===== config.mk =====
export PLATFORM = ihp-sg13g2
export DESIGN_NAME = io_port_ctrl_flat
export DESIGN_NICKNAME = d
export VERILOG_FILES = /design/src/rtl/io_port_ctrl_if.sv /design/src/rtl/io_port_ctrl.sv /design/src/flat_wrapper.sv
export SDC_FILE = /design/constraint.sdc
export NUM_CORES = 1
export LEC_CHECK = 0
export BUFFER_PORTS_ARGS = -buffer_cell sg13g2_buf_2
export CAP_MARGIN = 20
export CORE_UTILIZATION = 45
export CTS_CLUSTER_SIZE = 5
export DETAILED_ROUTE_END_ITERATION = 12
export PLACE_DENSITY_LB_ADDON = 0.12
export SLEW_MARGIN = 20
export SYNTH_ARGS = -nofsm -noshare
export SYNTH_HDL_FRONTEND = slang
export SYNTH_SLANG_ARGS = --single-unit
export TNS_END_PERCENT = 50

===== constraint.sdc =====
create_clock -name clk -period 2.9 [get_ports clk]
set_input_delay 0.29 -clock clk [delete_from_list [all_inputs] [get_ports clk]]
set_output_delay 0.29 -clock clk [all_outputs]
set_load 0.03 [all_outputs]

===== src/rtl/io_port_ctrl_if.sv =====
// I/O port controller bus bundle: processor port bus, device drain handshake
// and peripheral input-register load port.
// master = processor/peripheral/device side, slave = io_port_ctrl.
interface io_port_ctrl_if #(
  parameter int DW = 16,
  parameter int AW = 5
);
  logic [AW-1:0] cpu_dirport;
  logic [DW-1:0] cpu_outport;
  logic          cpu_we;
  logic [DW-1:0] cpu_inport;
  logic          cpu_stall;
  logic [AW-1:0] dev_addr;
  logic [DW-1:0] dev_wdata;
  logic          dev_valid;
  logic          dev_ready;
  logic          in_we;
  logic [AW-1:0] in_addr;
  logic [DW-1:0] in_data;

  modport master (
    output cpu_dirport, cpu_outport, cpu_we, dev_ready, in_we, in_addr, in_data,
    input  cpu_inport, cpu_stall, dev_addr, dev_wdata, dev_valid
  );

  modport slave (
    input  cpu_dirport, cpu_outport, cpu_we, dev_ready, in_we, in_addr, in_data,
    output cpu_inport, cpu_stall, dev_addr, dev_wdata, dev_valid
  );
endinterface


===== src/rtl/io_port_ctrl.sv =====
// I/O port controller: posts processor port writes into a small FIFO that is
// drained to one device over valid/ready, stalls the processor when the FIFO
// is full, and serves reads from peripheral-loaded input registers plus a
// status port at the all-ones address.
// Optional feature macro: IO_TIMEOUT_EN (watchdog that drops a stuck head entry
// and sets a sticky error flag). Without it, the drain waits forever.
// The status word is 16 bits wide, so DW is expected to be 16.
module io_port_ctrl #(
  parameter int DW      = 16,
  parameter int AW      = 5,
  parameter int DEPTH   = 4,
  parameter int NIN     = 8,
  parameter int TIMEOUT = 255
) (
  input logic         clk,
  input logic         reset,
  io_port_ctrl_if.slave bus
);

  localparam int            PW          = (DEPTH > 1) ? $clog2(DEPTH) : 1;
  localparam int            IW          = (NIN > 1) ? $clog2(NIN) : 1;
  localparam logic [AW-1:0] STATUS_PORT = {AW{1'b1}};
  localparam logic [AW-1:0] NIN_LIM     = AW'(NIN);
  localparam logic [PW:0]   FULL_CNT    = (PW + 1)'(DEPTH);

`ifdef IO_TIMEOUT_EN
  typedef enum logic [1:0] {IDLE = 2'd0, WAIT = 2'd1, DROP = 2'd2} state_t;
  localparam int            TW      = $clog2(TIMEOUT + 1);
  localparam logic [TW-1:0] WD_LAST = TW'(TIMEOUT - 1);
  logic [TW-1:0] wd_cnt;
`else
  typedef enum logic [1:0] {IDLE = 2'd0, WAIT = 2'd1} state_t;
`endif

  state_t        state, state_nx;
  logic [AW-1:0] fifo_addr [DEPTH];
  logic [DW-1:0] fifo_data [DEPTH];
  logic [PW-1:0] rd_ptr, wr_ptr;
  logic [PW:0]   count, count_nx;
  logic          full, empty, is_status, push, pop, err;
  logic [DW-1:0] in_reg [NIN];
  logic [15:0]   status_word;

  assign full        = (count == FULL_CNT);
  assign empty       = (count == '0);
  assign is_status   = (bus.cpu_dirport == STATUS_PORT);
  assign push        = bus.cpu_we && !is_status && !full;
  assign status_word = {err, full, empty, 5'b0, 8'(count)};

  assign bus.cpu_stall = bus.cpu_we && full && !is_status;
  assign bus.dev_valid = (state == WAIT);
  // Head is only presented while valid so idle/drop cycles show zeros.
  assign bus.dev_addr  = bus.dev_valid ? fifo_addr[rd_ptr] : '0;
  assign bus.dev_wdata = bus.dev_valid ? fifo_data[rd_ptr] : '0;

  // Pop on handshake, or unconditionally while dropping a timed-out head.
  always_comb begin
    pop = (state == WAIT) && bus.dev_ready;
`ifdef IO_TIMEOUT_EN
    if (state == DROP) begin
      pop = 1'b1;
    end else begin
      pop = (state == WAIT) && bus.dev_ready;
    end
`endif
    count_nx = count + {{PW{1'b0}}, push} - {{PW{1'b0}}, pop};
  end

  // Drain FSM next-state: leave IDLE on push, stay in WAIT while entries remain.
  always_comb begin
    state_nx = state;
    case (state)
      IDLE: begin
        if (push) state_nx = WAIT;
        else      state_nx = IDLE;
      end
      WAIT: begin
        if (bus.dev_ready)        state_nx = (count_nx != '0) ? WAIT : IDLE;
`ifdef IO_TIMEOUT_EN
        else if (wd_cnt == WD_LAST) state_nx = DROP;
`endif
        else                      state_nx = WAIT;
      end
`ifdef IO_TIMEOUT_EN
      DROP: begin
        state_nx = (count_nx != '0) ? WAIT : IDLE;
      end
`endif
      default: state_nx = IDLE;
    endcase
  end

  // FSM state register.
  always_ff @(posedge clk) begin
    if (reset) state <= IDLE;
    else       state <= state_nx;
  end

  // FIFO pointers and occupancy; pointers wrap naturally at a power-of-2 depth.
  always_ff @(posedge clk) begin
    if (reset) begin
      rd_ptr <= '0;
      wr_ptr <= '0;
      count  <= '0;
    end else begin
      if (push) wr_ptr <= wr_ptr + PW'(1);
      if (pop)  rd_ptr <= rd_ptr + PW'(1);
      count <= count_nx;
    end
  end

  // FIFO storage; contents need no reset since pointers define validity.
  always_ff @(posedge clk) begin
    if (push && !reset) begin
      fifo_addr[wr_ptr] <= bus.cpu_dirport;
      fifo_data[wr_ptr] <= bus.cpu_outport;
    end
  end

`ifdef IO_TIMEOUT_EN
  // Watchdog: counts stalled WAIT cycles, cleared on handshake, drop or idle.
  always_ff @(posedge clk) begin
    if (reset)                                wd_cnt <= '0;
    else if ((state == WAIT) && !bus.dev_ready) wd_cnt <= (state_nx == DROP) ? '0 : wd_cnt + TW'(1);
    else                                      wd_cnt <= '0;
  end

  // Sticky error: set when a head is dropped, cleared by a write to the status port.
  always_ff @(posedge clk) begin
    if (reset)                          err <= 1'b0;
    else if (state == DROP)             err <= 1'b1;
    else if (bus.cpu_we && is_status)   err <= 1'b0;
    else                                err <= err;
  end
`else
  assign err = 1'b0;
`endif

  // Peripheral loads into input registers; out-of-range indices are ignored.
  always_ff @(posedge clk) begin
    if (reset) begin
      for (int i = 0; i < NIN; i++) in_reg[i] <= '0;
    end else if (bus.in_we && (bus.in_addr < NIN_LIM)) begin
      in_reg[bus.in_addr[IW-1:0]] <= bus.in_data;
    end
  end

  // Processor read mux: input registers, status word, or zero.
  always_comb begin
    bus.cpu_inport = '0;
    if (bus.cpu_dirport < NIN_LIM) begin
      bus.cpu_inport = in_reg[bus.cpu_dirport[IW-1:0]];
    end else if (is_status) begin
      bus.cpu_inport = DW'(status_word);
    end else begin
      bus.cpu_inport = '0;
    end
  end

endmodule


===== src/flat_wrapper.sv =====
// flat-port wrapper written by rule: the top's interface ports become plain ports
module io_port_ctrl_flat 
#(
  parameter int DW      = 16,
  parameter int AW      = 5,
  parameter int DEPTH   = 4,
  parameter int NIN     = 8,
  parameter int TIMEOUT = 255
)
  (clk, reset, bus_cpu_dirport, bus_cpu_outport, bus_cpu_we, bus_dev_ready, bus_in_we, bus_in_addr, bus_in_data, bus_cpu_inport, bus_cpu_stall, bus_dev_addr, bus_dev_wdata, bus_dev_valid);
  io_port_ctrl_if #(.DW(DW), .AW(AW)) bus_i ();
  input logic clk;
  input logic reset;
  input wire logic [$bits(bus_i.cpu_dirport)-1:0] bus_cpu_dirport;
  input wire logic [$bits(bus_i.cpu_outport)-1:0] bus_cpu_outport;
  input wire logic [$bits(bus_i.cpu_we)-1:0] bus_cpu_we;
  input wire logic [$bits(bus_i.dev_ready)-1:0] bus_dev_ready;
  input wire logic [$bits(bus_i.in_we)-1:0] bus_in_we;
  input wire logic [$bits(bus_i.in_addr)-1:0] bus_in_addr;
  input wire logic [$bits(bus_i.in_data)-1:0] bus_in_data;
  output wire logic [$bits(bus_i.cpu_inport)-1:0] bus_cpu_inport;
  output wire logic [$bits(bus_i.cpu_stall)-1:0] bus_cpu_stall;
  output wire logic [$bits(bus_i.dev_addr)-1:0] bus_dev_addr;
  output wire logic [$bits(bus_i.dev_wdata)-1:0] bus_dev_wdata;
  output wire logic [$bits(bus_i.dev_valid)-1:0] bus_dev_valid;
  assign bus_i.cpu_dirport = bus_cpu_dirport;
  assign bus_i.cpu_outport = bus_cpu_outport;
  assign bus_i.cpu_we = bus_cpu_we;
  assign bus_i.dev_ready = bus_dev_ready;
  assign bus_i.in_we = bus_in_we;
  assign bus_i.in_addr = bus_in_addr;
  assign bus_i.in_data = bus_in_data;
  assign bus_cpu_inport = bus_i.cpu_inport;
  assign bus_cpu_stall = bus_i.cpu_stall;
  assign bus_dev_addr = bus_i.dev_addr;
  assign bus_dev_wdata = bus_i.dev_wdata;
  assign bus_dev_valid = bus_i.dev_valid;
  io_port_ctrl #(.DW(DW), .AW(AW), .DEPTH(DEPTH), .NIN(NIN), .TIMEOUT(TIMEOUT)) u_core (.clk(clk), .reset(reset), .bus(bus_i));
endmodule

## After elaboration in Yosys (flattened, before gate mapping)

Memory sizes are Yosys's and may differ from the RTL's. A register that Yosys moved wholly into a read port is not among the register bits.
Cells that the tools add are included.

- Bits in latches: 0
- Bits in read-only memories: 0
- Memories: 3
- Bits of input ports: 47
- RAM bits: 212
- Flip-flop bits (word level): 9

Memory list:

| memory | words | width | read ports | clocked after Yosys merged registers in | write ports | line | text |
|---|---|---|---|---|---|---|---|
| u_core.in_reg | 8 | 16 | 1 | 0 | 8 | io_port_ctrl.sv:41 | `logic [DW-1:0] in_reg [NIN];` |
| u_core.fifo_data | 4 | 16 | 1 | 1 | 1 | io_port_ctrl.sv:37 | `logic [DW-1:0] fifo_data [DEPTH];` |
| u_core.fifo_addr | 4 | 5 | 1 | 1 | 1 | io_port_ctrl.sv:36 | `logic [AW-1:0] fifo_addr [DEPTH];` |

- Bitwise operators: 0
- Equality and inequality tests: 3
- Div/mod/pow operators: 0
- Multiplexer cells: 22
- $lt $le $gt $ge: 2
- Multiply operators: 0
- Reductions and logical operators: 14
- Shift-type cells: 0
- Add/subtract/negate cells: 4

Operators with widths:

| cell | number |
|---|---|
| two-way mux 16 bit | 3 |
| OR reduction 16 bit | 1 |
| two-way mux 15 bit | 1 |
| < comparator 5 x 4 -> 1 bit, second input constant | 2 |
| two-way mux 1 bit | 10 |
| two-way mux 2 bit | 5 |
| logical AND 1 bit | 7 |
| equality test 5 bit, second input constant | 1 |
| two-way mux 5 bit | 1 |
| adder 2 x 1 -> 2 bit, second input constant | 2 |
| case mux 2 bit (2 select lines) | 1 |
| adder 3 x 1 -> 3 bit | 1 |
| equality test 3 bit, second input constant | 1 |
| zero test 1 bit | 3 |
| zero test 3 bit | 1 |
| two-way mux 3 bit | 1 |
| nonzero test 3 bit | 1 |
| subtractor 3 x 1 -> 3 bit | 1 |
| equality test 2 x 1 -> 1 bit, second input constant | 1 |
| zero test 2 bit | 1 |

## Longest topological paths before layout

- Depth after elaboration: 10
- Gate-level depth with buffers: 7
- Mapped depth without buffers: 4

## Least setup slack after synthesis

No wires, ideal clock.

- Kind: input to output
- Start: input port bus_cpu_dirport[2]
- End: output port bus_cpu_inport[10]
- Stages on the path: 5
- Required time: 2.610 ns
- Data arrival time: 1.105 ns
- Setup slack: 1.505 ns
- Cells stage by stage: buf_16 buf_1 mux4_1 nand2_1 a21oi_1

- Longest elaborated chain between the ends: 2

RTL lines:

| element | line | text |
|---|---|---|
| start: declaration | flat_wrapper.sv:14 | `input wire logic [$bits(bus_i.cpu_dirport)-1:0] bus_cpu_dirport;` |
| < comparator 5 x 4 -> 1 bit / memory (8 x 16 bit) (equally long branches) | - |  |
| two-way mux 16 bit * | io_port_ctrl.sv:151 | `if (bus.cpu_dirport < NIN_LIM) begin` |
| end: declaration | flat_wrapper.sv:21 | `output wire logic [$bits(bus_i.cpu_inport)-1:0] bus_cpu_inport;` |

Every way passes the cells marked *; elsewhere a longest branch is shown, timed or not.

## Worst setup path after layout

- Start: input port bus_cpu_dirport[0]
- End: output port bus_cpu_inport[14]

- Longest elaborated chain between the ends: 3

RTL lines:

| element | line |
|---|---|
| parallel branches: the longest is 2 deep, another holds < comparator 5 x 4 -> 1 bit | - |
| two-way mux 16 bit * | io_port_ctrl.sv:151 |

Every way passes the cells marked *.

==> run_results.csv <==
group,metric,value,unit
floorplanning,taps,0,
cts,cts_buffers,54,
sta,slew_violations,0,
floorplanning,core_area,0.0450,mm^2
power,p_seq_frac,0.521,
cts,cts_hold_buf,0,
route,route.vias.total,6686,
route,routed_wl,33.9,mm
synth,synth.most_common_cell,"dfrbpq_1",
cts,clk_path_buf_depth,3,
cts,clkTransAtPathRegs,20,ps
synth,synth_area_leaders,"dfrbpq_1, mux2_1, mux4_1",
synth,synth_top_area_cell,"dfrbpq_1",
floorplanning,io_pins,86,
synth,ys_seq_area_frac,0.532,
synth,ys_types,29,
cells_and_area,utilization,0.547,
cts,post_cts.repair.setup_buffers,0,
power,power_per_cell_area,380,mW/mm^2
cells_and_area,largest_reg_flops,128,
route,viasPerCell,5.57,
cells_and_area,antennaDiodeCount,0,
cells_and_area,nNetsFinal,1246,
run,drv_cap,0,
setup_path,path_class,"in -> out",
power,report.power.total,9.37,mW
cells_and_area,areaGrowthSynthToFinish,20.3,%
route,dr.pass1.iters,4,
setup_path,cp-end-kind,"output port",
grt,grt_max_degree,9,
synth,syn_area,0.0205,mm^2
sta,hold_viol,0,
power,intPower,7.82,mW
cts,cts_resized,0,
sta,rsz0062_at_grt,"no",
grt,gr-total-overflow,0,
grt,track_usage,0.0737,
min_path,min_path_type,"in -> reg",
synth,syn_inst,845,
setup_path,crit_slowest_cell,"buf_1",
synth,ys.flop_type,"dfrbpq_1",
cts,clk_latency,310,ps
setup_path,crit_required,2610,ps
place,dp_cells,1143,
floorplanning,die_w,248,um
synth,synth_common_cells,"dfrbpq_1, mux2_1, nor2b_1",
setup_path,timing.critical_path.mode_cell,"buf_1",
place,routabilityCongestion,0.468,
power,comb_power_share,0.080,
setup_path,crit_buf_inv,5,
place,numPortBuffers,85,
place,hpwl,24.7,mm
synth,synth_top_area_share,0.532,
route,wl_per_cell,28.2,um
cells_and_area,instances_no_fill,1201,
sta,setup_tns,0,ps
cts,htreeDepth,3,
floorplanning,num_rows,56,
power,pwr-share-clk,0.399,
sta,min_period_over_period,0.716,
sta,max_slew.worst_pin.slew,653,ps
sta,timing.final.crit_period,2080,ps
run_status,outcome,"finished, final reports clean",
synth,synth_warnings,1,
synth,syn_avg_cell_area,24.2,um^2
grt,first_global_vias,7404,
floorplanning,initial_core_util,0.455,
floorplanning,chipHeight,248,um
cts,numClockSinks,222,
route,first_iter_violations,182,
synth,synth_seq_cells,222,
setup_path,critical-path-top-delay-family,"buffers and inverters",
power,p_switching,1.55,mW
grt,grt_pass1_wl,52.5,mm
setup_path,start_kind,"primary input",
setup_path,critical_path_arrival,1790,ps
cts,cts_root_buf,"buf_8",
power,leakage,1440,nW
floorplanning,fp.dieArea,0.0616,mm^2
sta,setup_ws,824,ps
sta,setup_violations,0,
setup_path,critPathMaxStageDelay,240,ps
cts,cts_tree,"done",
cells_and_area,layout-drive-gt1-share,0.122,
route,drtAntennaViolNets,0,
power,irDropWorstVdd,5.48,mV
route,drc_errors,0,
setup_path,worst-path-max-fanout,8,
setup_path,path_cells,"buf_2 > buf_1 > buf_1 > buf_1 > mux4_1 > nor2b_1 > a21oi_1 > o21ai_1 > buf_2",
grt,grt_antenna_before_repair,0,
place,place_ws,820,ps
sta,drv_fanout,0,
sta,fmax,482,MHz
power,switching_share,0.165,
sta,clock_skew,5.47,ps
sta,relSlewSlack,0.740,
area by class of cell:
cell class                      count  area, um^2
Tie cell                          222        1610
Multi-Input combinational cell    521        8290
Clock buffer                       58        2410
Sequential cell                   222       10900
Fill cell                        2335       20400
Inverter                           10        54.4
Timing Repair Buffer              168        1380
cell families after synthesis:
group / share of synthesized area
compound gates: 0.0116
xor+xnor: 0.00355
buf+inv: 0.0630
flops: 0.532
mux: 0.294
other cells: 0.000355
simple gates: 0.0961
layer usage:
layer | GRT usage | up-vias | wire length (um)
Metal5 | 0 | - | 0
Metal4 | 0 | 0 | 73
Metal3 | 0.119 | 25 | 15100
Metal2 | 0.182 | 2996 | 18700
Metal1 | - | 3665 | -
stage by stage:
| stage | instance area, um^2 | hold slack [ps] |
|---|---|---|
| after detailed placement | 22200 | 309 |
| final | 24600 | 163 |
| after floorplan | 22100 | 299 |
| after global placement | 22200 | 309 |
| after global routing | 24600 | 143 |
| after CTS | 24600 | 142 |
power by group through the flow:
| stage | clock network, mW | registers (mW) | logic (mW) |
|---|---|---|---|
| floorplan | 0 | 4.85 | 0.642 |
| detailed placement | 0 | 4.92 | 0.749 |
| CTS | 3.77 | 4.89 | 0.756 |
| global placement | 0 | 4.91 | 0.744 |
| global route | 3.90 | 4.92 | 0.819 |
| finish | 3.74 | 4.88 | 0.751 |
final timing paths:
| kind | slack, ps | startpoint | cells past startpoint | end |
|---|---|---|---|---|
| setup / recovery | 820 | bus_cpu_dirport[0] | 9 | bus_cpu_inport[14] |
| hold / removal | 160 | reset | 2 | u_core.count[0]$_SDFF_PP0_ |
| setup reg to reg | 1180 | u_core.count[0]$_SDFF_PP0_ | 5 | u_core.fifo_data[1][12]$_DFFE_PP_ |
| hold reg to reg | 310 | u_core.fifo_data[1][4]$_DFFE_PP_ | 1 | u_core.fifo_data[1][4]$_DFFE_PP_ |
placed cells by master, fill, tap and decap left out:
cell      netlist  layout
a22oi_1         3       3
and4_2          1       1
nor2_1         11      11
buf_2          13      86
buf_1          51      82
mux4_1         53      53
a21o_1          1       1
xnor2_1         3       3
nor2_2          1       1
buf_8           5      10
dfrbpq_1      222     222
nand3b_1        4       4
a21oi_1        15      15
buf_16         10      48
inv_1          10      10
nand2b_1       12      12
or3_1           1       1
mux2_1        220     220
tiehi           1     222
nand3_1        10      10
nor3_1          5       5
or2_1           3       3
xor2_1          2       2
and2_1         22      22
o21ai_1         3       3
nand2_1        15      15
nor2b_1       134     134
a221oi_1        2       2
No activity file was read; power rests on OpenSTA's default activity.
